### config.mk
export PLATFORM = ihp-sg13g2
export DESIGN_NAME = wb_dma_engine_flat
export DESIGN_NICKNAME = d
export VERILOG_FILES = /design/src/rtl/wb_dma_engine_if.sv /design/src/rtl/wb_dma_engine.sv /design/src/flat_wrapper.sv
export SDC_FILE = /design/constraint.sdc
export NUM_CORES = 1
export LEC_CHECK = 0
export BUFFER_PORTS_ARGS = -buffer_cell sg13g2_buf_4
export CORE_UTILIZATION = 59
export CTS_BUF_LIST = sg13g2_buf_4 sg13g2_buf_8
export DETAILED_ROUTE_END_ITERATION = 8
export HOLD_SLACK_MARGIN = 0.08
export MAX_ROUTING_LAYER = Metal4
export PLACE_DENSITY = 0.82
export REMOVE_ABC_BUFFERS = 1
export SYNTH_ARGS = -nofsm -noshare
export SYNTH_HDL_FRONTEND = slang
export SYNTH_SLANG_ARGS = --single-unit
### constraint.sdc
create_clock -name clk -period 16.8 [get_ports clk]
set_clock_uncertainty 0.05 [all_clocks]
set_input_delay 1.68 -clock clk [delete_from_list [all_inputs] [get_ports clk]]
set_output_delay 1.68 -clock clk [all_outputs]
set_load 0.05 [all_outputs]
### src/rtl/wb_dma_engine_if.sv
// Wishbone classic bus bundle. The DMA uses one instance as its register
// responder port and another as its copy master port.
interface wb_dma_engine_if #(
   parameter int AW = 32,
   parameter int DW = 32
);
   logic          cyc;
   logic          stb;
   logic          we;
   logic [AW-1:0] addr;
   logic [DW-1:0] dat_w;
   logic [DW-1:0] dat_r;
   logic          ack;

   modport master (output cyc, stb, we, addr, dat_w, input dat_r, ack);
   modport slave  (input cyc, stb, we, addr, dat_w, output dat_r, ack);
endinterface

### src/rtl/wb_dma_engine.sv
// Word-copy DMA engine: register responder on cfg, read-then-write Wishbone
// master on m, level interrupt on completion or master timeout.
module wb_dma_engine #(
   parameter int ADDR_WIDTH     = 32,
   parameter int DATA_WIDTH     = 32,
   parameter int LEN_WIDTH      = 16,
   parameter int TIMEOUT_CYCLES = 1024
) (
   input  logic            clk,
   input  logic            rst,
   wb_dma_engine_if.slave  cfg,
   wb_dma_engine_if.master m,
   output logic            irq_o
);
   localparam int TW = $clog2(TIMEOUT_CYCLES + 1);

   typedef enum logic [1:0] {
      S_IDLE  = 2'd0,
      S_READ  = 2'd1,
      S_WRITE = 2'd2
   } state_e;

   state_e                state_q, state_d;
   logic                  ack_q, ack_d;
   logic [31:0]           rdata_q, rdata_d;
   logic [ADDR_WIDTH-1:0] src_q, src_d, dst_q, dst_d;
   logic [ADDR_WIDTH-1:0] wsrc_q, wsrc_d, wdst_q, wdst_d;
   logic [LEN_WIDTH-1:0]  len_q, len_d, rem_q, rem_d;
   logic                  ien_q, ien_d, done_q, done_d, err_q, err_d, busy_q, busy_d;
   logic [DATA_WIDTH-1:0] buf_q, buf_d;
   logic [TW-1:0]         tmo_q, tmo_d;
   logic                  m_cyc_q, m_cyc_d, m_we_q, m_we_d;
   logic [ADDR_WIDTH-1:0] m_addr_q, m_addr_d;
   logic [DATA_WIDTH-1:0] m_dat_q, m_dat_d;
   logic                  irq_q, irq_d;

   logic cfg_acc_s, cfg_wr_s, ctrl_wr_s, start_s, abort_s, clear_s;
   logic m_ack_s, tmo_hit_s;
   logic unused_s;

   assign cfg_acc_s = cfg.cyc & cfg.stb & ~ack_q;
   assign cfg_wr_s  = cfg_acc_s & cfg.we;
   assign ctrl_wr_s = cfg_wr_s & (cfg.addr[3:2] == 2'd3);
   assign start_s   = ctrl_wr_s & cfg.dat_w[0];
   assign abort_s   = ctrl_wr_s & cfg.dat_w[1];
   assign clear_s   = ctrl_wr_s & cfg.dat_w[2];
   assign m_ack_s   = m_cyc_q & m.ack;
   assign tmo_hit_s = m_cyc_q & ~m.ack & (tmo_q == TW'(TIMEOUT_CYCLES - 1));
   assign unused_s  = ^{cfg.addr[31:4], cfg.addr[1:0]};

   // Register port decode, flag updates and copy sequencer next state.
   always_comb begin
      state_d  = state_q;
      src_d    = src_q;
      dst_d    = dst_q;
      len_d    = len_q;
      ien_d    = ien_q;
      done_d   = done_q;
      err_d    = err_q;
      busy_d   = busy_q;
      wsrc_d   = wsrc_q;
      wdst_d   = wdst_q;
      rem_d    = rem_q;
      buf_d    = buf_q;
      m_cyc_d  = m_cyc_q;
      m_we_d   = m_we_q;
      m_addr_d = m_addr_q;
      m_dat_d  = m_dat_q;
      rdata_d  = 32'd0;
      ack_d    = cfg_acc_s;
      tmo_d    = (m_cyc_q && !m.ack) ? tmo_q + TW'(1) : TW'(0);

      if (cfg_acc_s && !cfg.we) begin
         case (cfg.addr[3:2])
            2'd0:    rdata_d = 32'(src_q);
            2'd1:    rdata_d = 32'(dst_q);
            2'd2:    rdata_d = 32'(len_q);
            2'd3:    rdata_d = {16'(rem_q), 12'd0, ien_q, err_q, done_q, busy_q};
            default: rdata_d = 32'd0;
         endcase
      end else begin
         rdata_d = 32'd0;
      end

      // Programming registers are frozen for the duration of a transfer.
      if (cfg_wr_s && !busy_q) begin
         case (cfg.addr[3:2])
            2'd0:    src_d = {cfg.dat_w[ADDR_WIDTH-1:2], 2'b00};
            2'd1:    dst_d = {cfg.dat_w[ADDR_WIDTH-1:2], 2'b00};
            2'd2:    len_d = cfg.dat_w[LEN_WIDTH-1:0];
            default: len_d = len_q;
         endcase
      end else begin
         len_d = len_q;
      end

      if (ctrl_wr_s) begin
         ien_d = cfg.dat_w[3];
      end else begin
         ien_d = ien_q;
      end

      if (clear_s) begin
         done_d = 1'b0;
         err_d  = 1'b0;
      end else begin
         done_d = done_q;
         err_d  = err_q;
      end

      case (state_q)
         S_IDLE: begin
            if (start_s) begin
               done_d = 1'b0;
               err_d  = 1'b0;
               wsrc_d = src_q;
               wdst_d = dst_q;
               rem_d  = len_q;
               if (len_q == '0) begin
                  done_d = 1'b1;
               end else begin
                  busy_d   = 1'b1;
                  state_d  = S_READ;
                  m_cyc_d  = 1'b1;
                  m_we_d   = 1'b0;
                  m_addr_d = src_q;
               end
            end else begin
               state_d = S_IDLE;
            end
         end
         S_READ, S_WRITE: begin
            // Abort outranks a same-cycle ack, which is then simply dropped.
            if (abort_s) begin
               state_d = S_IDLE;
               busy_d  = 1'b0;
               done_d  = 1'b0;
               err_d   = 1'b0;
               m_cyc_d = 1'b0;
               m_we_d  = 1'b0;
            end else if (tmo_hit_s) begin
               state_d = S_IDLE;
               busy_d  = 1'b0;
               err_d   = 1'b1;
               m_cyc_d = 1'b0;
               m_we_d  = 1'b0;
            end else if (state_q == S_READ) begin
               if (m_ack_s) begin
                  buf_d   = m.dat_r;
                  m_cyc_d = 1'b0;
                  state_d = S_WRITE;
               end else begin
                  state_d = S_READ;
               end
            end else if (!m_cyc_q) begin
               m_cyc_d  = 1'b1;
               m_we_d   = 1'b1;
               m_addr_d = wdst_q;
               m_dat_d  = buf_q;
            end else if (m_ack_s) begin
               wsrc_d = wsrc_q + ADDR_WIDTH'(4);
               wdst_d = wdst_q + ADDR_WIDTH'(4);
               rem_d  = rem_q - LEN_WIDTH'(1);
               m_we_d = 1'b0;
               if (rem_q == LEN_WIDTH'(1)) begin
                  state_d = S_IDLE;
                  busy_d  = 1'b0;
                  done_d  = 1'b1;
                  m_cyc_d = 1'b0;
               end else begin
                  state_d  = S_READ;
                  m_addr_d = wsrc_q + ADDR_WIDTH'(4);
               end
            end else begin
               state_d = state_q;
            end
         end
         default: state_d = S_IDLE;
      endcase

      irq_d = ien_d & (done_d | err_d);
   end

   // All state, including the registered bus outputs, clears asynchronously.
   always_ff @(posedge clk or posedge rst) begin
      if (rst) begin
         state_q  <= S_IDLE;
         ack_q    <= 1'b0;
         rdata_q  <= 32'd0;
         src_q    <= '0;
         dst_q    <= '0;
         len_q    <= '0;
         ien_q    <= 1'b0;
         done_q   <= 1'b0;
         err_q    <= 1'b0;
         busy_q   <= 1'b0;
         wsrc_q   <= '0;
         wdst_q   <= '0;
         rem_q    <= '0;
         buf_q    <= '0;
         tmo_q    <= '0;
         m_cyc_q  <= 1'b0;
         m_we_q   <= 1'b0;
         m_addr_q <= '0;
         m_dat_q  <= '0;
         irq_q    <= 1'b0;
      end else begin
         state_q  <= state_d;
         ack_q    <= ack_d;
         rdata_q  <= rdata_d;
         src_q    <= src_d;
         dst_q    <= dst_d;
         len_q    <= len_d;
         ien_q    <= ien_d;
         done_q   <= done_d;
         err_q    <= err_d;
         busy_q   <= busy_d;
         wsrc_q   <= wsrc_d;
         wdst_q   <= wdst_d;
         rem_q    <= rem_d;
         buf_q    <= buf_d;
         tmo_q    <= tmo_d;
         m_cyc_q  <= m_cyc_d;
         m_we_q   <= m_we_d;
         m_addr_q <= m_addr_d;
         m_dat_q  <= m_dat_d;
         irq_q    <= irq_d;
      end
   end

   assign cfg.ack   = ack_q;
   assign cfg.dat_r = rdata_q;
   assign m.cyc     = m_cyc_q;
   assign m.stb     = m_cyc_q;
   assign m.we      = m_we_q;
   assign m.addr    = m_addr_q;
   assign m.dat_w   = m_dat_q;
   assign irq_o     = irq_q;
endmodule

### src/flat_wrapper.sv
// flat-port wrapper written by rule: the top's interface ports become plain ports
module wb_dma_engine_flat 
#(
   parameter int ADDR_WIDTH     = 32,
   parameter int DATA_WIDTH     = 32,
   parameter int LEN_WIDTH      = 16,
   parameter int TIMEOUT_CYCLES = 1024
)
  (clk, rst, irq_o, cfg_cyc, cfg_stb, cfg_we, cfg_addr, cfg_dat_w, cfg_dat_r, cfg_ack, m_cyc, m_stb, m_we, m_addr, m_dat_w, m_dat_r, m_ack);
  wb_dma_engine_if #(.AW(32), .DW(32)) cfg_i ();
  wb_dma_engine_if #(.AW(32), .DW(32)) m_i ();
  input  logic clk;
  input  logic rst;
  output logic irq_o;
  input wire logic [$bits(cfg_i.cyc)-1:0] cfg_cyc;
  input wire logic [$bits(cfg_i.stb)-1:0] cfg_stb;
  input wire logic [$bits(cfg_i.we)-1:0] cfg_we;
  input wire logic [$bits(cfg_i.addr)-1:0] cfg_addr;
  input wire logic [$bits(cfg_i.dat_w)-1:0] cfg_dat_w;
  output wire logic [$bits(cfg_i.dat_r)-1:0] cfg_dat_r;
  output wire logic [$bits(cfg_i.ack)-1:0] cfg_ack;
  output wire logic [$bits(m_i.cyc)-1:0] m_cyc;
  output wire logic [$bits(m_i.stb)-1:0] m_stb;
  output wire logic [$bits(m_i.we)-1:0] m_we;
  output wire logic [$bits(m_i.addr)-1:0] m_addr;
  output wire logic [$bits(m_i.dat_w)-1:0] m_dat_w;
  input wire logic [$bits(m_i.dat_r)-1:0] m_dat_r;
  input wire logic [$bits(m_i.ack)-1:0] m_ack;
  assign cfg_i.cyc = cfg_cyc;
  assign cfg_i.stb = cfg_stb;
  assign cfg_i.we = cfg_we;
  assign cfg_i.addr = cfg_addr;
  assign cfg_i.dat_w = cfg_dat_w;
  assign cfg_dat_r = cfg_i.dat_r;
  assign cfg_ack = cfg_i.ack;
  assign m_cyc = m_i.cyc;
  assign m_stb = m_i.stb;
  assign m_we = m_i.we;
  assign m_addr = m_i.addr;
  assign m_dat_w = m_i.dat_w;
  assign m_i.dat_r = m_dat_r;
  assign m_i.ack = m_ack;
  wb_dma_engine #(.ADDR_WIDTH(ADDR_WIDTH), .DATA_WIDTH(DATA_WIDTH), .LEN_WIDTH(LEN_WIDTH), .TIMEOUT_CYCLES(TIMEOUT_CYCLES)) u_core (.clk(clk), .rst(rst), .cfg(cfg_i), .m(m_i), .irq_o(irq_o));
endmodule
==> impl_metrics.toml, run 1 <==
[critical_path]
path_cells = "buf_4, buf_1, nand4_1, or4_1, o21ai_1, buf_1, buf_1, buf_1, buf_1, o21ai_1, a221oi_1"
crit_required_ns = 16.89
slowest_stage = "buf_1"
crit_path_max_fanout = 8
critPathKind = "in -> reg"
arrival_ns = 3.71
cpMostUsedCell = "buf_1"
crit_path_start_kind = "input port"
cpLargestDelayFamily = "buffers and inverters"
endpoint_kind = "flop"
max_stage_delay_ns = 0.26
crit_buf_inv = 6

[global_routing]
antenna_found_initial = 0
grt_pass1_vias = 12000
grt_max_degree = 9
grt_overflow = 0
grt_usage_pct = 16.4
grt_pass1_wl_um = 87700

[cts]
htreeDepth = 3
cts_num_sinks = 299
clockBufferDepth = 3
clkTransAtPathRegs_ns = 0.03
cts_made_buffers = 47
ctsHoldBuffers = 0
cts.repair.resized = 0
cts_setup_buffers = 0
clock_latency_ns = 0.29
cts_root_buf = "buf_8"
cts_tree = "done"

[die]
die_y_um = 250
ioPinCount = 203
start_util_pct = 60.2
taps = 0
die_w_um = 250
die_area_mm2 = 0.0626
rows = 56
placeableCoreArea_mm2 = 0.0454

[placed_design]
numPortBuffers = 170
dp_cells = 1668
hpwlAfterDp_um = 44800
place_ws_ns = 12.91
placed_area_mm2 = 0.0296
place.gp.congestion = 0.619

[final_layout]
final_core_util_pct = 67.8
mostFrequentLayoutCells = "dfrbpq_1 (299), mux2_1 (184), buf_4 (170), buf_1 (170), o21ai_1 (168)"
fin_nets = 1819
areaGrowthSynthToFinish_pct = 12.6
diodes = 0
layout.cells.non_filler = 1718
drive_gt1_share_pct = 13.2
postLayoutCellArea_mm2 = 0.0308
nFillCells = 2054
layout_commonest_cell = "dfrbpq_1"

[timing]
fin_crit_sh_pct = 21.6
worst_pin_slew_ns = 0.642
hold_ws_ns = 0.235
max_freq_ghz = 0.276
min_period_ns = 3.62
rsz0062_at_grt = "no"
fanout_violations = 0
setup_viol = 0
fin_tns_setup_ns = 0
slew-limit-headroom_pct = 74.4
fin_ws_ns = 13.18
maxSlewViolCount = 0
final_hold_viol_count = 0

[power_and_ir_drop]
p_leak_nw = 1120
p_sw_share_pct = 17.1
clkPwrFrac_pct = 26.0
power_mw = 1.51
intPower_mw = 1.25
pwr-share-seq_pct = 68.3
peakVddDrop_mv = 0.665
switchingPower_mw = 0.258
power_density_mw_per_mm2 = 49.2
p_comb_share_pct = 5.6

[logic_synthesis]
yosys_warnings = 1
syn_area_mm2 = 0.0273
ys_ff_latch = 299
syn_inst = 1467
seq_area_frac_synth_pct = 53.6
synth_area_per_cell_um2 = 18.6
yosys.cell_types.count = 35

[detailed_routing]
vias_per_cell = 7.12
via_count = 12200
dr.pass1.iters = 5
ant_nets = 0
drt_wl_total_um = 57400
drtIter0Drc = 787
drcViolationCount = 0
wire_per_inst_um = 33.4

[outcome]
status = "finished clean"

[min_path]
hold_path_class = "reg -> reg"

[run]
drv_cap = 0
==> tightest hold or removal path, delay by kind of cell (launching register included) <==
family / cells / cell delay [ns]
flip-flops: 1 / 0.18
AO/OA/AOI/OAI: 1 / 0.04
AND/OR/NAND/NOR: 1 / 0.04
==> layout make-up <==
cell class                      count  area [um^2]  area share [%]
Clock inverter                      1         10.9          0.0354
Clock buffer                       49         1160            3.75
Timing Repair Buffer              340         3700            12.0
Inverter                           55          299           0.972
Sequential cell                   299        14600            47.6
Tie cell                            2         14.5          0.0471
Multi-Input combinational cell    972        11000            35.6
==> flip-flops by register name (all words and copies together) (netlist names), 30 cells and up <==
register	flops
u_core.buf_q	32
u_core.cfg.dat_r	32
u_core.dst_q	30
u_core.m.addr	30
u_core.m.dat_w	32
u_core.src_q	30
u_core.wdst_q	30
u_core.wsrc_q	30
==> cell families after synthesis <==
group	after synthesis	synth area share, %
AOI/OAI and AO/OA	372	13.3
other	1	0.0265
muxes	186	12.5
and+or+nand+nor	378	12.4
buffers and inverters	195	6.32
DFF	299	53.6
xor gates and xnor gates	36	1.91
==> path summary, 6_finish.rpt <==
| path | slack, ns | to | depth (start not counted) | from |
|---|---|---|---|---|
| max in group asynchronous | 13.55 | u_core.dst_q[3] | 8 | rst |
| setup / recovery | 13.18 | u_core.wdst_q[30] | 11 | cfg_addr[3] |
| setup reg to reg | 14.37 | u_core.buf_q[10] | 8 | u_core.m.cyc |
| min in group asynchronous | 1.77 | u_core.src_q[28] | 3 | rst |
| hold / removal | 0.24 | u_core.m.addr[26] | 2 | u_core.m.addr[26] |
| hold reg to reg | 0.24 | u_core.m.addr[26] | 2 | u_core.m.addr[26] |
==> synthesized netlist by cell type (all sizes together) <==
master / n / area, um^2
buf: 140 / 1430
o21ai: 168 / 1520
inv: 55 / 299
a21oi: 98 / 889
nor2b: 10 / 90.7
a21o: 15 / 191
and3: 6 / 76.2
or3: 1 / 12.7
nand3b: 4 / 50.8
nor3: 27 / 252
nand4: 36 / 392
xor2: 11 / 160
nand2: 80 / 581
and4: 6 / 88.9
mux4: 2 / 76.2
xnor2: 25 / 363
nand2b: 9 / 81.6
nand3: 52 / 472
a22oi: 80 / 868
or4: 3 / 43.5
nor2: 83 / 602
dfrbpq: 299 / 14600
or2: 20 / 181
and2: 19 / 172
mux2: 184 / 3340
tielo: 1 / 7.26
nor4: 22 / 294
a221oi: 11 / 160
==> power groups by stage <==
stage | clock (mW) | combinational, mW | sequential (mW)
5_1_grt | 0.422 | 0.0925 | 1.04
3_3_place_gp | 0 | 0.0790 | 1.04
6_report | 0.394 | 0.0849 | 1.03
4_1_cts | 0.394 | 0.0830 | 1.03
3_5_place_dp | 0 | 0.0823 | 1.04
2_1_floorplan | 0 | 0.0517 | 1.05
==> layer usage <==
layer / GRT usage, % / routed length, um
Metal5: - / 0
Metal4: 0.736 / 3680
Metal3: 18.2 / 24500
Metal2: 29.7 / 29200
Power figures use the tool's default switching activity.
==> inputs of run 2 (changes only) <==
Settings changed: ABC_AREA set to 1, PLACE_DENSITY 0.82 to 0.83.
Clock period 16.8 ns to 3.75 ns, I/O delays scaled along.
==> impl_metrics.toml, run 2 <==
[outcome]
status = "finished clean"

[power_and_ir_drop]
intPower_mw = 7.93
p_comb_share_pct = 28.6
clkPwrFrac_pct = 15.3
pwr-share-seq_pct = 56.1
p_leak_nw = 979
p_sw_share_pct = 29.8
power_mw = 11.3
power_density_mw_per_mm2 = 380
switchingPower_mw = 3.37
peakVddDrop_mv = 6.93

[global_routing]
grt_max_degree = 9
grt_use_metal3_pct = 18.4
grt_overflow = 0
grt_usage_pct = 15.7
busiest_layer = "Metal2"
globalRoutemetal2Util_pct = 27.6
grtUsagemetal4_pct = 0.302
grt_pass1_vias = 12100
antenna_found_initial = 0
grt_pass1_wl_um = 80800

[timing]
maxSlewViolCount = 0
max_freq_ghz = 0.334
rsz0062_at_grt = "no"
setup_viol = 0
slew-limit-headroom_pct = 82.5
min_period_ns = 2.99
worst_pin_slew_ns = 0.439
hold_ws_ns = 0.212
final_hold_viol_count = 0
fin_crit_sh_pct = 79.8
fanout_violations = 0

[min_path]
holdPathStages = 3
hold_path_class = "in -> reg"
hold_start = "m_dat_r[16]"
hold-path-endpoint = "u_core.buf_q[16]"

[final_layout]
areaGrowthSynthToFinish_pct = 16.1
diodes = 0
layout_commonest_cell = "dfrbpq_1"
mostFrequentLayoutCells = "dfrbpq_1 (299), nand2_1 (260), o21ai_1 (189)"
drive_gt1_share_pct = 12.7
fin_nets = 1986

[die]
placeableCoreArea_mm2 = 0.0424
start_util_pct = 60.3
taps = 0
die_area_mm2 = 0.0592
die_y_um = 243
ioPinCount = 203
rows = 54
die_w_um = 243

[placed_design]
numPortBuffers = 170
place.gp.congestion = 0.696
hpwlAfterDp_um = 40300

[cts]
ctsHoldBuffers = 0
clkTransAtPathRegs_ns = 0.03
cts_made_buffers = 47
clock_latency_ns = 0.29
cts_tree = "done"
htreeDepth = 3
cts.repair.resized = 0
cts_root_buf = "buf_8"
cts_num_sinks = 299
clockBufferDepth = 3
cts_setup_buffers = 0

[logic_synthesis]
seq_area_frac_synth_pct = 57.2
synth_common_cells = "dfrbpq_1 (299), nand2_1 (260), o21ai_1 (189), inv_1 (184), nor2_1 (166)"
syn_area_mm2 = 0.0256
synth_top_area_cell = "dfrbpq_1"
ys_ff_latch = 299
synthMostInstantiatedCell = "dfrbpq_1"
synth_area_per_cell_um2 = 16.0
synth_area_leaders = "dfrbpq_1 (57%), nand2_1 (7.4%), o21ai_1 (6.7%)"
syn_inst = 1596
synth_top_area_share_pct = 57.2
yosys_warnings = 1
yosys.cell_types.count = 31
synthFlopType = "dfrbpq_1"

[critical_path]
crit_required_ns = 3.86
reg2reg_to = "u_core.wdst_q[21]"
crit_path_max_fanout = 8
critPathKind = "reg -> reg"
timing.rr.start = "u_core.tmo_q[0]"
endpoint_kind = "flop"
arrival_ns = 3.10
worstRegToRegCells = 27
crit_path_start_kind = "flop"
regToRegSetupSlack_ns = 0.76

[detailed_routing]
via_count = 12000
ant_nets = 0
drtIter0Drc = 801
wire_per_inst_um = 27.2
drt_wl_total_um = 51200
vias_per_cell = 6.38
drcViolationCount = 0
dr.pass1.iters = 6

[run]
drv_cap = 0
==> run 2: cell count changes in the layout (fill, tap and decap cells not counted), moves of 24 or more <==
cell / before / now
nand2_1: 80 / 260
mux2_1: 184 / 16
inv_1: 55 / 184
nor2_1: 83 / 166
nand4_1: 36 / 7
a221oi_1: 11 / 37
a21oi_1: 98 / 122
==> run 2: cell type report <==
cell class	count	area, um^2
flip-flops and latches	299	14600
repair buffers	337	3680
fillers	1971	12700
inverters	184	1000
clock buffers	49	1160
multi-input cells	1013	9200
clock inverters	1	10.9
tie cells	2	14.5
==> run 2: critical path, cell delays in order, from the launching register on <==
cell and delay (ns):
dfrbpq_1 0.20, nand2_1 0.06, inv_1 0.06, nand2_1 0.05
inv_1 0.06, nand2_1 0.06, inv_1 0.07, nand2_1 0.06
inv_1 0.06, nand2_1 0.05, inv_1 0.06, nand2_1 0.05
inv_1 0.06, nand2_1 0.05, inv_1 0.06, nand2_1 0.11
nor2_1 0.08, nand3_1 0.23, nand2_1 0.13, nand2b_1 0.11
nand2_1 0.19, buf_1 0.22, buf_1 0.15, buf_1 0.18
buf_1 0.21, a21oi_1 0.08, inv_1 0.05, a22oi_1 0.06
==> run 2: routing by layer <==
metal,share of wire [%],wire length (um)
Metal5,0,0
Metal3,46,23300
Metal2,50,25700
Metal4,4.3,2210
==> run 2: worst max-delay path by stage <==
stage	to	slack, ns	from
CTS	u_core.wdst_q[19]	0.83	u_core.tmo_q[0]
global route	u_core.wdst_q[19]	0.46	u_core.tmo_q[0]
global placement	u_core.wdst_q[21]	0.98	u_core.tmo_q[0]
finish	u_core.wdst_q[21]	0.76	u_core.tmo_q[0]
detailed placement	u_core.wdst_q[21]	0.84	u_core.tmo_q[0]
floorplan	u_core.wdst_q[10]	-3.66	u_core.state_q[0]
==> run 2: power groups by stage <==
stage	registers [mW]	clock network (mW)	logic, mW
detailed placement	6.37	0	3.19
floorplan	6.78	0	1.72
global placement	6.34	0	3.08
CTS	6.33	1.74	3.21
global route	6.42	1.85	3.55
finish	6.34	1.73	3.23
==> run 2: logic make-up after synthesis <==
| kind of cell | synth area share, % |
|---|---|
| mux | 1.21 |
| compound gates | 16.7 |
| xor+xnor | 1.47 |
| other cells | 0.0284 |
| simple gates | 16.6 |
| buf+inv | 6.80 |
| flops | 57.2 |
==> run 2: stage by stage <==
stage               area [um^2]  setup slack [ns]  std cells  util (%)  setup TNS [ns]
finish                    29700             0.756       1885      70.0               0
global placement          28500             0.977       1835      67.3               0
CTS                       29700             0.826       1885      70.0               0
floorplan                 24900             -3.66       1498         -         -849.02
detailed placement        28500             0.837       1835      67.3               0
global route              29700             0.464       1885      70.0               0
==> inputs of run 3 (changes only) <==
Clock period 3.75 ns to 2.85 ns, I/O delays scaled along.
==> impl_metrics.toml, run 3 (synthesized netlist as in run 2, its figures left out) <==
[final_layout]
drive_gt1_share_pct = 13.0
ff_latch_area_mm2 = 0.0146
areaGrowthSynthToFinish_pct = 17.0
fin_nets = 2009
multi_input_area_mm2 = 0.00920
postLayoutCellArea_mm2 = 0.0299
final_core_util_pct = 70.6
mostFrequentLayoutCells = "dfrbpq_1 (299), nand2_1 (260), o21ai_1 (189)"
diodes = 0
nFillCells = 1915
layout.cells.non_filler = 1909
layout_commonest_cell = "dfrbpq_1"

[power_and_ir_drop]
power_density_mw_per_mm2 = 499
p_leak_nw = 979
peakVddDrop_mv = 10.3
power_mw = 14.9

[timing]
hold_ws_ns = 0.121
fin_crit_sh_pct = 91.2
slew-limit-headroom_pct = 83.0
maxSlewViolCount = 0
worst_pin_slew_ns = 0.426
final_hold_viol_count = 0
max_freq_ghz = 0.385
min_period_ns = 2.60
fin_ws_ns = 0.250
setup_viol = 0
fanout_violations = 0
fin_tns_setup_ns = 0

[placed_design]
dp_cells = 1856
hpwlAfterDp_um = 41300
place.gp.congestion = 0.702
place_ws_ns = 0.188
numPortBuffers = 170
placed_area_mm2 = 0.0287

[critical_path]
crit_required_ns = 2.96
endpoint_kind = "flop"
critPathKind = "reg -> reg"
crit_path_max_fanout = 8
regToRegSetupSlack_ns = 0.25
crit_path_start_kind = "flop"
reg2reg_to = "u_core.m.addr[31]"
arrival_ns = 2.71
timing.rr.start = "u_core.wsrc_q[2]"
worstRegToRegCells = 19

[detailed_routing]
ant_nets = 0
wire_per_inst_um = 27.4
vias_per_cell = 6.37
drt_wl_total_um = 52300
drcViolationCount = 0
via_count = 12200
drtIter0Drc = 672
dr.pass1.iters = 4

[global_routing]
antenna_found_initial = 0
grt_pass1_vias = 12200
grt_usage_pct = 15.9
grt_max_degree = 9
grt_overflow = 0
grt_pass1_wl_um = 81600

[die]
die_area_mm2 = 0.0592
start_util_pct = 60.3
ioPinCount = 203
rows = 54
die_y_um = 243
taps = 0
die_w_um = 243
placeableCoreArea_mm2 = 0.0424

[cts]
cts_num_sinks = 299
clockBufferDepth = 3
clock_latency_ns = 0.29
cts.repair.resized = 0
cts_setup_buffers = 0
clkTransAtPathRegs_ns = 0.03
cts_made_buffers = 47
cts_root_buf = "buf_8"
ctsHoldBuffers = 0
cts_tree = "done"
htreeDepth = 3

[outcome]
status = "finished clean"

[min_path]
holdPathStages = 3
hold-path-endpoint = "u_core.buf_q[13]"
hold_start = "m_dat_r[13]"
hold_path_class = "in -> reg"

[run]
drv_cap = 0
run 3: changes by cell type in the layout (fill, tap and decap cells not counted), sizes merged:
cell  change
inv       +1
buf      +23
run 3: cell type report:
class / instances / share of cell area [%]
clock buffer: 49 / 3.86
clock inverter: 2 / 0.0545
inverter: 184 / 3.34
multi-input combinational: 1013 / 30.7
sequential: 299 / 48.9
tie: 2 / 0.0485
timing repair buffer: 360 / 13.0
run 3: where the power goes:
| group | switching (mW) | internal [mW] |
|---|---|---|
| Sequential | 0.676 | 7.65 |
| Combinational | 2.77 | 1.55 |
| Clock | 1.02 | 1.27 |
| Total | 4.47 | 10.5 |
run 3: metal layers:
| metal | track usage (%) | wire length [um] | vias up |
|---|---|---|---|
| Metal1 | - | - | 6172 |
| Metal2 | 27.6 | 25700 | 5575 |
| Metal3 | 19.0 | 24400 | 406 |
| Metal4 | 0.251 | 2260 | 0 |
| Metal5 | - | 0 | - |
run 3: critical path, cell delays in order, from the launching register on:
cell	delay, ns
dfrbpq_1	0.23
nand2_2	0.09
nor2b_2	0.09
nand2_2	0.08
nor2_2	0.09
nand2_2	0.08
nor2_2	0.10
nand2_2	0.06
nor2b_2	0.10
nand2_2	0.09
nor2_2	0.11
nand3_1	0.14
nor3_2	0.18
nand4_1	0.18
buf_4	0.13
nor3_2	0.23
nand3_1	0.22
nand2b_2	0.06
nand3_1	0.10
a21oi_2	0.07
run 3: worst max-delay path by stage:
| stage | end | from | cells past startpoint |
|---|---|---|---|
| after detailed placement | u_core.m.addr[31] | u_core.wsrc_q[2] | 18 |
| after floorplan | u_core.wdst_q[10] | u_core.state_q[0] | 10 |
| after global placement | u_core.m.addr[31] | u_core.wsrc_q[2] | 18 |
| final | u_core.m.addr[31] | u_core.wsrc_q[2] | 19 |
| after global routing | u_core.wsrc_q[27] | u_core.wsrc_q[2] | 19 |
| after CTS | u_core.m.addr[31] | u_core.wsrc_q[2] | 18 |
